**src/rtl/simon_tx_packer.sv**
```systemverilog
// Serialises a latched result word into the UART TX FIFO one byte per cycle, LSB byte first,
// optionally followed by a CR/LF terminator.
module simon_tx_packer #(
    parameter int unsigned WORD_BYTES  = 16,
    parameter bit          APPEND_CRLF = 1'b1
) (
    input  logic                    clk_100MHz,
    input  logic                    reset,
    input  logic                    start,
    input  logic [8*WORD_BYTES-1:0] data_in,
    input  logic                    tx_full,
    output logic                    wr_uart,
    output logic [7:0]              wr_data,
    output logic                    busy,
    output logic                    done
);

    localparam int unsigned CW = $clog2(WORD_BYTES + 2);
    // Count keeps running through the terminator, so CR and LF sit at WORD_BYTES and +1.
    localparam logic [CW-1:0] CntLast = CW'(WORD_BYTES - 1);
    localparam logic [CW-1:0] CntCr   = CW'(WORD_BYTES);
    localparam logic [CW-1:0] CntLf   = CW'(WORD_BYTES + 1);

    typedef enum logic [1:0] {StIdle, StSend, StTerm, StDone} state_e;

    state_e                  state_q;
    logic [8*WORD_BYTES-1:0] sreg_q;
    logic [CW-1:0]           count_q;
    logic                    busy_q;
    logic                    done_q;

    always_comb begin
        wr_uart = reset && !tx_full && ((state_q == StSend) || (state_q == StTerm));
        wr_data = 8'h00;
        unique case (state_q)
            StSend:  wr_data = sreg_q[7:0];
            StTerm:  wr_data = (count_q == CntCr) ? 8'h0D : 8'h0A;
            default: wr_data = 8'h00;
        endcase
    end

    assign busy = busy_q;
    assign done = done_q;

    always_ff @(posedge clk_100MHz) begin
        if (!reset) begin
            state_q <= StIdle;
            sreg_q  <= '0;
            count_q <= '0;
            busy_q  <= 1'b0;
            done_q  <= 1'b0;
        end else begin
            unique case (state_q)
                StIdle: begin
                    count_q <= '0;
                    if (start) begin
                        sreg_q  <= data_in;
                        busy_q  <= 1'b1;
                        state_q <= StSend;
                    end
                end
                StSend: begin
                    if (wr_uart) begin
                        sreg_q  <= sreg_q >> 8;
                        count_q <= count_q + 1'b1;
                        if (count_q == CntLast) begin
                            if (APPEND_CRLF) begin
                                state_q <= StTerm;
                            end else begin
                                state_q <= StDone;
                                busy_q  <= 1'b0;
                                done_q  <= 1'b1;
                            end
                        end
                    end
                end
                StTerm: begin
                    if (wr_uart) begin
                        count_q <= count_q + 1'b1;
                        if (count_q == CntLf) begin
                            state_q <= StDone;
                            busy_q  <= 1'b0;
                            done_q  <= 1'b1;
                        end
                    end
                end
                StDone: begin
                    done_q  <= 1'b0;
                    count_q <= '0;
                    state_q <= StIdle;
                end
                default: state_q <= StIdle;
            endcase
        end
    end

endmodule
```
**config.mk**
```make
export PLATFORM = asap7
export DESIGN_NAME = simon_tx_packer
export DESIGN_NICKNAME = d
export VERILOG_FILES = /design/src/rtl/simon_tx_packer.sv
export SDC_FILE = /design/constraint.sdc
export NUM_CORES = 1
export LEC_CHECK = 0
export ABC_AREA = 1
export BUFFER_PORTS_ARGS = -buffer_cell BUFx2_ASAP7_75t_R
export CAP_MARGIN = 20
export CORE_UTILIZATION = 60
export CORNER = BC
export CTS_CLUSTER_DIAMETER = 5
export DETAILED_ROUTE_END_ITERATION = 10
export GPL_ROUTABILITY_DRIVEN = 0
export PLACE_DENSITY = 0.94
export SYNTH_ARGS = -nofsm -noshare
export SYNTH_HDL_FRONTEND = slang
export SYNTH_SLANG_ARGS = --single-unit
```
**constraint.sdc**
```tcl
# times in ps, capacitances in fF
create_clock -name clk_100MHz -period 260 [get_ports clk_100MHz]
set_input_delay 39 -clock clk_100MHz [delete_from_list [all_inputs] [get_ports clk_100MHz]]
set_output_delay 39 -clock clk_100MHz [all_outputs]
set_load 10 [all_outputs]
```
==> impl_summary.log, run 1 <==
[metrics] count of unresolved DRC violations after routing: 0
[metrics] most common flop cell mapped by yosys: DFFHQNx1
[metrics] Critical Path AT: between 300 and 400 ps
[metrics] via count of the first global-routing pass: roughly 7500
[metrics] Switch Pwr: approximately 0.0017 W
[metrics] average wire per standard cell: ~2.1 um
[metrics] floorplan core area: between 150 and 200 um2
[metrics] endpoints failing hold: 0
[metrics] Vias: 7731
[metrics] Detailed Place HPWL: between 1000 and 1500 um
[metrics] Pins Over Slew Limit: 0
[metrics] largest area contributor in the synthesized netlist: DFFHQNx1
[metrics] antenna diode count: 0
[metrics] H-tree depth: 4
[metrics] violated checks: setup timing
[metrics] number of placed instances with taps included: 990
[metrics] complex-gate fraction of the synthesized area: around a third
[metrics] setup ws final: -11.0 ps
[metrics] post-detailed-route via-to-cell ratio: ~7.5
[metrics] cell-internal power: 0.00274 W
[metrics] die span in y: between 15 and 20 um
[metrics] leak pwr: between 70 and 80 nW
[metrics] dominant cells by area after synthesis: DFFHQNx1 (35%), AOI211x1 (18%), OA21x2 (12%)
[metrics] RSZ-0062 raised after global routing: false
[metrics] layout cell share with drive strength beyond 1: between 30 and 40%
[metrics] residual antenna-violating net count after detailed routing: 0
[metrics] worst relative slew slack: under 10%
[metrics] register clock-pin slew on the reported worst setup and hold paths: 12 ps
[metrics] Post-Synthesis Cells: around 810
[metrics] width of the die: ~16 um
[metrics] share of power burned in combinational logic: between 40% and 50%
[metrics] number of clock buffers inserted by TritonCTS: 17
[metrics] maximum clock skew at final layout: between 3 and 4 ps
[metrics] worst hold-check slack: 3.35 ps
[metrics] starting density of the core: around three fifths
[metrics] sequential power share: 32.8%
[metrics] count of standard-cell rows: between 50 and 60
[metrics] clock tree from TritonCTS: built
[metrics] Async S/R FF share, synth: 0%
[metrics] transition at the pin with the smallest max-transition slack: roughly 310 ps
[metrics] Max Clk Rate: approximately 3700 MHz
[metrics] cell area after synthesis: around 120 um2
[metrics] proportion of netlist area held by the largest area contributor: around a third
[metrics] run status: finished, violations left
[metrics] post-route fraction of the period consumed by the critical path: 104%
[metrics] DRT Wirelength: around 2200 um
[metrics] sequential area share after synthesis: 34.7%
[metrics] post-placement worst setup slack: 35.4 ps
[metrics] post-synthesis share of cell area spent on xor and xnor gates: less than 1%
[metrics] commonest cells in the netlist: DFFHQNx1 (137), NAND2x1 (132), OA21x2 (131), AND3x1 (121), AOI211x1 (120)
[metrics] simple logic cell fraction of the synthesized area: 23.2%
[metrics] main combinational cell family by area after synthesis: compound AO/OA/AOI/OAI gates
[metrics] Total Nets Final: around 1000
[metrics] post-route non-filler standard cell count: between 1000 and 1500
[metrics] DR iter-0 viols: ~280
[metrics] Adder-Cell Fraction of Synth Area: 0%
[metrics] placed inst area: around 120 um2
[metrics] dominant cell by count in the synthesized netlist: DFFHQNx1
[metrics] Avg Cell Area, Syn: about 0.14 um2
[metrics] category of the worst setup path capture point: register
[metrics] Synth warnings: 1
[metrics] Hold/Removal Path Class: primary input to register
[metrics] distinct cell type count after synthesis: 30
[metrics] critical-path maximum fanout: between 100 and 150
[metrics] maximum number of pins on one net before global-route repair: 123
[metrics] net switching share of the total power: 38.1%
[metrics] Final min period: between 200 and 300 ps
[metrics] Max clock buf depth: 2
[metrics] Clk network pwr share: 17.9%
[metrics] WS Path Type: register to register
[metrics] clock insertion delay at the later pin of the skew report: 62 ps
[metrics] first drt pass iteration count: 4
[metrics] critical path launch point type: register
[metrics] number of buffers inserted by port buffering: between 100 and 150
[metrics] Boundary Pins: around 140
[metrics] Syn-to-layout area delta: 10.0%
[metrics] total global routing track utilization: between 10% and 20%
[metrics] overflow left after global routing: 0
[metrics] register bit count reported by yosys: approximately 140
[metrics] summed area of non-filler cells in the final layout: approximately 130 um2
[metrics] total power divided by cell area: 34900 nW/um2
[metrics] global-route wire length before repair: roughly 3500 um
[metrics] Setup Total Neg Slack: -286 ps
[metrics] Max-Cap Viols: 0
[metrics] critical path data required time: a little over 300 ps
[metrics] net count of the mapped netlist: between 900 and 1000
[metrics] maximum ir drop on the vdd rail: around 12 mV
[metrics] Root Buffer Master: BUFx4
[metrics] Die Outline Area: 251 um2
[metrics] setup violators final: 39
[metrics] clock net sink count: 137
## through the flow
| stage | util [%] | power, W |
|---|---|---|
| floorplan | - | 0.00366 |
| global placement | 63.6 | 0.00358 |
| detailed placement | 63.6 | 0.00360 |
| CTS | 66.4 | 0.00440 |
| global route | 66.6 | 0.00455 |
| finish | 66.6 | 0.00443 |
## power by group through the flow
stage          clock network [W]  registers [W]  logic [W]
2_1_floorplan                  0        0.00144    0.00222
3_3_place_gp                   0        0.00148    0.00210
3_5_place_dp                   0        0.00148    0.00212
4_1_cts                 0.000799        0.00145    0.00215
5_1_grt                 0.000823        0.00147    0.00226
6_report                0.000795        0.00145    0.00218
## final cells by class
type                            instances  area (um2)
Fill cell                             855        63.6
Timing Repair Buffer                  169        14.5
Clock buffer                           22        4.10
Tap cell                              102        2.97
Sequential cell                       137        40.0
Multi-Input combinational cell        568        63.4
Clock inverter                          9       0.787
Inverter                               20        1.06
## layout by cell type (no fill, tap or decap), types with 3 or more instances in the layout
| cell type | count |
|---|---|
| AOI211x1 | 120 |
| INVx3 | 7 |
| AOI21x1 | 7 |
| NAND2x2 | 3 |
| OA21x2 | 131 |
| DFFHQNx1 | 133 |
| AND3x1 | 121 |
| INVx1 | 15 |
| BUFx3 | 16 |
| AND2x2 | 10 |
| NOR2x2 | 3 |
| NAND2x1 | 132 |
| INVx5 | 3 |
| BUFx10 | 16 |
| DFFHQNx2 | 4 |
| BUFx2 | 142 |
| NOR2x1 | 22 |
| BUFx24 | 3 |
| OAI21x1 | 4 |
| BUFx6f | 9 |
## logic make-up after synthesis
family,count (synthesis)
flip-flops,137
AND/OR/NAND/NOR,298
XOR/XNOR,2
AO/OA/AOI/OAI,268
buffers and inverters,104
## sequential cells by signal, indices dropped and copies added, names as in the netlist
register  cells
sreg_q      128
done          1
state_q       2
count_q       5
busy          1
## path summary, 6_finish.rpt
check	start	to	slack [ps]	cells past startpoint
setup reg to reg	state_q[1]	sreg_q[81]	-11	6
setup / recovery	state_q[1]	sreg_q[81]	-11	6
hold reg to reg	busy	busy	46	3
hold / removal	data_in[124]	sreg_q[124]	3	3
## metal layers
| layer | routed length (um) | up-vias | GRT usage, % |
|---|---|---|---|
| M1 | - | 3065 | - |
| M2 | 796 | 4098 | 24.9 |
| M3 | 1060 | 488 | 21.0 |
| M4 | 241 | 80 | 3.77 |
| M5 | 75 | 0 | 3.14 |
| M6 | 0 | 0 | 0 |
| M7 | 0 | - | 0 |
## repair_timing
item	CTS	global route
hold endpoints to repair	0	1
setup endpoints to repair	8	75
resized for setup	3	7
hold buffers	0	1
pin swaps	1	3
setup buffers	4	1
cloned	0	0
## worst max-delay path: stages (launching register included)
cell and delay (ps):
DFFHQNx2 46, INVx3 11, NOR2x2 15, NAND2x2 19, BUFx24 27, AND3x1 44
AOI211x1 10
Note: power is estimated with default switching activity, not from simulation.
==> inputs of run 2 (changes only) <==
--- a/config.mk
+++ b/config.mk
@@ -12,8 +12,9 @@
 export CORNER = BC
 export CTS_CLUSTER_DIAMETER = 5
 export DETAILED_ROUTE_END_ITERATION = 10
-export GPL_ROUTABILITY_DRIVEN = 0
+export GPL_ROUTABILITY_DRIVEN = 1
 export PLACE_DENSITY = 0.94
+export SETUP_SLACK_MARGIN = 15.0
 export SYNTH_ARGS = -nofsm -noshare
 export SYNTH_HDL_FRONTEND = slang
 export SYNTH_SLANG_ARGS = --single-unit
==> run 2 against run 1 <==
The flow now finishes without violations. Fmax grew 9.8%. Sequential share of layout area fell by 0.40 points. Via count is 0.98% higher. Critical path depth up 1. Clock power barely moved. Hold slack got worse by 0.060 ps. Flip-flop and latch count stayed put. Power is 2.1% higher. First-iteration DRC count is 11% lower. Largest power group unchanged. Combinational power grew 4%.
==> impl_summary.log, run 2 (synthesis results as in run 1) <==
[metrics] run status: finished, final reports clean
[metrics] overflow left after global routing: 0 (unchanged)
[metrics] DR iter-0 viols: 244 (-11%)
[metrics] count of unresolved DRC violations after routing: 0 (unchanged)
[metrics] post-detailed-route via-to-cell ratio: 7.52 (about the same)
[metrics] Max Clk Rate: 4050 MHz (+9.8%)
[metrics] maximum clock skew at final layout: 3.55 ps (+0.104 ps)
[metrics] global-route wire length before repair: 3580 um (+1.6%)
[metrics] RePlAce Congestion: around 0.55
[metrics] critical path launch point type: register
[metrics] number of clock buffers inserted by TritonCTS: 17 (unchanged)
[metrics] Buf+Inv Stages, Crit Path: 3 (+1)
[metrics] cell-internal power: 0.00281 W (+2.3%)
[metrics] post-placement worst setup slack: 35.4 ps (unchanged)
[metrics] largest stage delay on the critical path: 47 ps (about the same)
[metrics] leak pwr: 75.8 nW (+2.5%)
[metrics] summed area of non-filler cells in the final layout: 128 um2 (+1.3%)
[metrics] number of filler cells placed in the layout: 837 (-2.1%)
[metrics] register with the highest flop count: sreg_q
[metrics] sequential power share: 32.1% (-0.7 points)
[metrics] worst relative slew slack: 9.01% (+6.0 points)
[metrics] Syn-to-layout area delta: 11.4%
[metrics] Max-Cap Viols: 0 (unchanged)
[metrics] setup ws final: 13.3 ps (+24.2 ps)
[metrics] width of the die: 15.9 um (unchanged)
[metrics] Root Buffer Master: BUFx4
[metrics] core occupancy in the finished layout: 67.5% (+0.85 points)
[metrics] first drt pass iteration count: 4 (unchanged)
[metrics] transition at the pin with the smallest max-transition slack: 291 ps (-19.2 ps)
[metrics] clock net sink count: 137 (unchanged)
[metrics] starting density of the core: 60.5% (unchanged)
[metrics] H-tree depth: 4 (unchanged)
[metrics] total global routing track utilization: 11.0% (+0.20 points)
[metrics] register clock-pin slew on the reported worst setup and hold paths: 12 ps (about the same)
[metrics] post-route fraction of the period consumed by the critical path: 94.9% (-9.3 points)
[metrics] average wire per standard cell: 2.15 um (+1.7%)
[metrics] floorplan core area: 190 um2 (unchanged)
[metrics] slowest stage cell, crit path: DFFHQNx2
[metrics] Die Outline Area: 251 um2 (unchanged)
[metrics] clock tree from TritonCTS: built
[metrics] Total Nets Final: 1056 (+1.1%)
[metrics] WS Path Type: register to register
[metrics] Detailed Place HPWL: 1450 um (unchanged)
[metrics] number of buffers inserted by port buffering: 142 (unchanged)
[metrics] Boundary Pins: 143 (unchanged)
[metrics] placed inst area: 121 um2 (unchanged)
[metrics] maximum number of pins on one net before global-route repair: 123 (unchanged)
[metrics] cell family contributing the most delay on the critical path: simple AND/OR/NAND/NOR gates
[metrics] critical path data required time: 312 ps (about the same)
[metrics] Switch Pwr: 0.00171 W (+1.7%)
[metrics] Max clock buf depth: 2 (unchanged)
[metrics] RSZ-0062 raised after global routing: true
[metrics] share of power burned in combinational logic: 50.3% (+1.0 points)
[metrics] critical-path maximum fanout: 122 (+2.5%)
[metrics] commonest cells after routing, fill and taps aside: BUFx2 (136), DFFHQNx1 (133), NAND2x1 (132)
[metrics] residual antenna-violating net count after detailed routing: 0 (unchanged)
[metrics] net switching share of the total power: 37.9% (-0.15 points)
[metrics] critical-path cell list: BUFx6f -> NAND2x2 -> NOR2x2 -> INVx4 -> BUFx24 -> AND3x1 -> AOI211x1
[metrics] via count of the first global-routing pass: 7577 (+0.83%)
[metrics] DRT Wirelength: 2240 um (+2.8%)
[metrics] Critical Path AT: 299 ps (-24 ps)
[metrics] Final min period: 247 ps (-24.2 ps)
[metrics] clock insertion delay at the later pin of the skew report: 62 ps (about the same)
[metrics] endpoints failing hold: 0 (unchanged)
[metrics] setup violators final: 0 (-100%)
[metrics] antenna diode count: 0 (unchanged)
[metrics] count of standard-cell rows: 51 (unchanged)
[metrics] registers with the most flip-flops: sreg_q (128), count_q (5), state_q (2)
[metrics] layout cell share with drive strength beyond 1: 39.9% (+1.0 points)
[metrics] total power divided by cell area: 35200 nW/um2 (+0.79%)
[metrics] Vias: 7807 (+0.98%)
[metrics] Clk network pwr share: 17.6% (-0.3 points)
[metrics] max FFs per register: 128 (unchanged)
[metrics] maximum ir drop on the vdd rail: 12.2 mV (+0.34%)
[metrics] Worst R2R Setup Slack: 13 ps (+24 ps)
[metrics] category of the worst setup path capture point: register
[metrics] Pins Over Slew Limit: 0 (unchanged)
[metrics] Hold/Removal Path Class: primary input to register
[metrics] most common cell after layout, fill and taps aside: BUFx2
[metrics] die span in y: 15.9 um (unchanged)
[run 2: worst min-delay path: stages]
cell    delay [ps]
BUFx2           10
AND2x2          12
OA21x2          15
[run 2: final timing paths]
| check | from | endpoint | cells past startpoint |
|---|---|---|---|
| worst max-delay path | state_q[1] | sreg_q[56] | 7 |
| worst min-delay path | data_in[123] | sreg_q[123] | 3 |
| worst max register to register | state_q[1] | sreg_q[56] | 7 |
| worst min register to register | busy | busy | 3 |
[run 2: repair_timing]
item	in CTS	in global routing
setup buffers	8	7
setup endpoints to repair	9	103
pin swaps	1	2
endpoints found under the hold margin	0	1
gates resized for setup	18	13
gates cloned	1	0
hold buffers	0	1
[run 2: through the flow]
stage / setup TNS (ps) / total power [W] / instances / hold WS (ps)
after floorplan: 0 / 0.00366 / 809 / 45.3
after global routing: -5.09 / 0.00466 / 1038 / 0.103
after CTS: 0 / 0.00444 / 1030 / 1.15
after detailed placement: 0 / 0.00360 / 990 / 45.6
after global placement: 0 / 0.00358 / 990 / 45.6
final: 0 / 0.00452 / 1038 / 3.29
[run 2: layout make-up]
type                            instances  area, um2  area share (%)
Multi-Input combinational cell        568       63.5            49.5
Sequential cell                       137       40.0            31.2
Clock buffer                           22       4.10            3.19
Clock inverter                          9      0.787           0.613
Tap cell                              102       2.97            2.32
Timing Repair inverter                  1     0.0875          0.0681
Inverter                               20       1.09           0.851
Timing Repair Buffer                  179       15.9            12.4
[run 2: power groups by stage]
stage	registers (W)	logic (W)	clock network (W)
global route	0.00147	0.00237	0.000823
detailed placement	0.00148	0.00212	0
CTS	0.00145	0.00219	0.000799
finish	0.00145	0.00227	0.000796
floorplan	0.00144	0.00222	0
global placement	0.00148	0.00210	0
[run 2: layer usage]
layer	GRT usage, %	up-vias	wire length, um
M7	0	-	0
M6	0	0	0
M5	3.40	0	82
M4	3.77	84	242
M3	21.3	469	1100
M2	25.4	4168	813
M1	-	3086	-
==> inputs of run 3 (changes only) <==
--- a/config.mk
+++ b/config.mk
@@ -14,6 +14,7 @@
 export DETAILED_ROUTE_END_ITERATION = 10
 export GPL_ROUTABILITY_DRIVEN = 1
 export PLACE_DENSITY = 0.94
+export RECOVER_POWER = 100
 export SETUP_SLACK_MARGIN = 15.0
 export SYNTH_ARGS = -nofsm -noshare
 export SYNTH_HDL_FRONTEND = slang
==> run 3 against run 2 <==
Non-clock buffer count is the same. Combinational power hardly changed. Register-to-register slack got worse by 5 ps. Sequential power hardly changed. Clock power barely moved. Via count fell by 0.60%. First-iteration DRC count shrank 2.5%. Critical path type unchanged. Flip-flop and latch count is the same. Clock-buffer cell count stayed put. Critical path depth unchanged.
==> impl_summary.log, run 3 (synthesis results as in run 1) <==
[metrics] DRT M2 WL: 806 um (-0.86%)
[metrics] antenna diode count: 0 (unchanged)
[metrics] average wire per standard cell: 2.15 um (about the same)
[metrics] count of unresolved DRC violations after routing: 0 (unchanged)
[metrics] commonest cells after routing, fill and taps aside: BUFx2 (139), DFFHQNx1 (133), NAND2x1 (132)
[metrics] Max-Cap Viols: 0 (unchanged)
[metrics] maximum number of pins on one net before global-route repair: 123 (unchanged)
[metrics] reg-to-reg endpoint: sreg_q[56]
[metrics] global-route wire length before repair: 3580 um (unchanged)
[metrics] Syn-to-layout area delta: 11.3% (about the same)
[metrics] post-detailed-route via-to-cell ratio: 7.48 (-0.60%)
[metrics] Root Buffer Master: BUFx4
[metrics] worst hold-check slack: 3.30 ps (+0.00926 ps)
[metrics] run status: finished, final reports clean
[metrics] RSZ-0062 raised after global routing: true
[metrics] endpoints failing hold: 0 (unchanged)
[metrics] count of standard-cell rows: 51 (unchanged)
[metrics] Die Outline Area: 251 um2 (unchanged)
[metrics] register with the highest flop count: sreg_q
[metrics] share of power burned in combinational logic: 50.2% (about the same)
[metrics] overflow left after global routing: 0 (unchanged)
[metrics] setup violators final: 0 (unchanged)
[metrics] maximum ir drop on the vdd rail: 12.2 mV (-0.25%)
[metrics] DR iter-0 viols: 238 (-2.5%)
[metrics] critical-path maximum fanout: 122 (unchanged)
[metrics] summed area of non-filler cells in the final layout: 128 um2 (about the same)
[metrics] clock insertion delay at the later pin of the skew report: 62 ps (about the same)
[metrics] Critical Path AT: 303 ps (+5 ps)
[metrics] floorplan core area: 190 um2 (unchanged)
[metrics] M3 WL: 1100 um (unchanged)
[metrics] path depth of the worst reg2reg path: 7 (unchanged)
[metrics] Pins Over Slew Limit: 0 (unchanged)
[metrics] residual antenna-violating net count after detailed routing: 0 (unchanged)
[metrics] crit path to: sreg_q[56]
[metrics] width of the die: 15.9 um (unchanged)
[metrics] number of buffers inserted by port buffering: 142 (unchanged)
[metrics] area taken by multi-input logic gates: 63.5 um2 (unchanged)
[metrics] number of clock buffers inserted by TritonCTS: 17 (unchanged)
[metrics] net switching share of the total power: 37.9% (+0.041 points)
[metrics] H-tree depth: 4 (unchanged)
[metrics] starting density of the core: 60.5% (unchanged)
[metrics] Max clock buf depth: 2 (unchanged)
[metrics] registers with the most flip-flops: sreg_q (128), count_q (5), state_q (2)
[metrics] sequential power share: 32.1% (about the same)
[metrics] clock tree from TritonCTS: built
[metrics] DRT Wirelength: 2230 um (about the same)
[metrics] area of all sequential standard cells: 40.0 um2 (unchanged)
[metrics] cell-internal power: 0.00280 W (-0.20%)
[metrics] total power divided by cell area: 35200 nW/um2 (about the same)
[metrics] leak pwr: 75.6 nW (-0.26%)
[metrics] register clock-pin slew on the reported worst setup and hold paths: 12 ps (about the same)
[metrics] via count of the first global-routing pass: 7577 (unchanged)
[metrics] total global routing track utilization: 11.0% (unchanged)
[metrics] post-placement worst setup slack: 35.4 ps (unchanged)
[metrics] Hold/Removal Path Class: primary input to register
[metrics] Boundary Pins: 143 (unchanged)
[metrics] critical-path cell list: BUFx6f -> NAND2x2 -> NOR2x2 -> INVx4 -> BUFx24 -> AND3x1 -> AOI211x1
[metrics] Total Nets Final: 1056 (unchanged)
[metrics] placed inst area: 121 um2 (unchanged)
[metrics] slowest stage cell, crit path: DFFHQNx2
[metrics] setup ws final: 8.74 ps (-4.51 ps)
[metrics] Max Clk Rate: 3980 MHz (-1.8%)
[metrics] transition at the pin with the smallest max-transition slack: 283 ps (-8.58 ps)
[metrics] first drt pass iteration count: 3 (-1)
[metrics] Detail Route M4 WL: 247 um (+2.1%)
[metrics] max FFs per register: 128 (unchanged)
[metrics] Clk network pwr share: 17.6% (about the same)
[metrics] maximum clock skew at final layout: 3.25 ps (-0.296 ps)
[metrics] clock net sink count: 137 (unchanged)
[metrics] Switch Pwr: 0.00171 W (about the same)
[metrics] Vias: 7760 (-0.60%)
[metrics] critical path launch point type: register
[metrics] number of filler cells placed in the layout: 840 (+0.36%)
[metrics] worst relative slew slack: 11.7% (+2.7 points)
[metrics] post-route fraction of the period consumed by the critical path: 96.6% (+1.7 points)
[metrics] layout cell share with drive strength beyond 1: 39.7% (-0.11 points)
[metrics] Worst R2R Setup Slack: 9 ps (-5 ps)
[metrics] category of the worst setup path capture point: register
[metrics] RePlAce Congestion: 0.549 (unchanged)
[metrics] crit path from: state_q[1]
[metrics] Final min period: 251 ps (+4.51 ps)
[metrics] most common cell after layout, fill and taps aside: BUFx2
[metrics] critical path data required time: 312 ps (about the same)
[metrics] WS Path Type: register to register
[metrics] largest stage delay on the critical path: 47 ps (about the same)
[metrics] origin of the critical flop-to-flop path: state_q[1]
[metrics] Detailed Place HPWL: 1450 um (unchanged)
[metrics] die span in y: 15.9 um (unchanged)
-- run 3: how the worst min path moves through the flow --
stage	from	cells past startpoint	endpoint	slack, ps
finish	data_in[124]	3	sreg_q[124]	3
global route	data_in[127]	3	sreg_q[127]	0.1
CTS	data_in[126]	3	sreg_q[126]	1
detailed placement	busy	3	busy	46
global placement	busy	3	busy	46
floorplan	sreg_q[1]	3	sreg_q[1]	45
-- run 3: final cells by class --
class	instances	share of cell area, %
Sequential cell	137	31.2
Multi-Input combinational cell	568	49.5
Clock inverter	9	0.614
Tap cell	102	2.32
Timing Repair inverter	1	0.0682
Inverter	20	0.841
Timing Repair Buffer	179	12.3
Clock buffer	22	3.19
-- run 3: power groups by stage --
stage	clock network (W)	registers [W]	logic, W
4_1_cts	0.000799	0.00145	0.00219
5_1_grt	0.000823	0.00147	0.00237
2_1_floorplan	0	0.00144	0.00222
3_3_place_gp	0	0.00148	0.00210
3_5_place_dp	0	0.00148	0.00212
6_report	0.000796	0.00145	0.00227
-- run 3: critical path, delay by kind of cell, from the launching register on --
family                 cells  cell delay [ps]
AOI/OAI and AO/OA          1                9
DFF                        1               47
and+or+nand+nor            3               65
buffers and inverters      3               56
-- run 3: stage by stage --
| stage | power (W) | setup TNS (ps) | std cells | utilization [%] |
|---|---|---|---|---|
| after global routing | 0.00466 | -20.0 | 1038 | 67.4 |
| after global placement | 0.00358 | 0 | 990 | 63.6 |
| final | 0.00452 | 0 | 1038 | 67.4 |
| after floorplan | 0.00366 | 0 | 809 | - |
| after detailed placement | 0.00360 | 0 | 990 | 63.6 |
| after CTS | 0.00444 | 0 | 1030 | 66.9 |
-- run 3: timing repair --
| action | 4_1_cts | 5_1_grt |
|---|---|---|
| endpoints found under the setup margin | 9 | 103 |
| cloned | 1 | 0 |
| pin swaps | 1 | 2 |
| hold buffers | 0 | 1 |
| endpoints found under the hold margin | 0 | 1 |
| setup buffers | 8 | 7 |
| resized for setup | 18 | 13 |
-- run 3: per-layer routing --
layer | global-route usage, % | share of wire, %
M7 | 0 | 0
M2 | 25.4 | 36
M3 | 21.3 | 49
M5 | 3.40 | 3.7
M6 | 0 | 0
M4 | 3.77 | 11
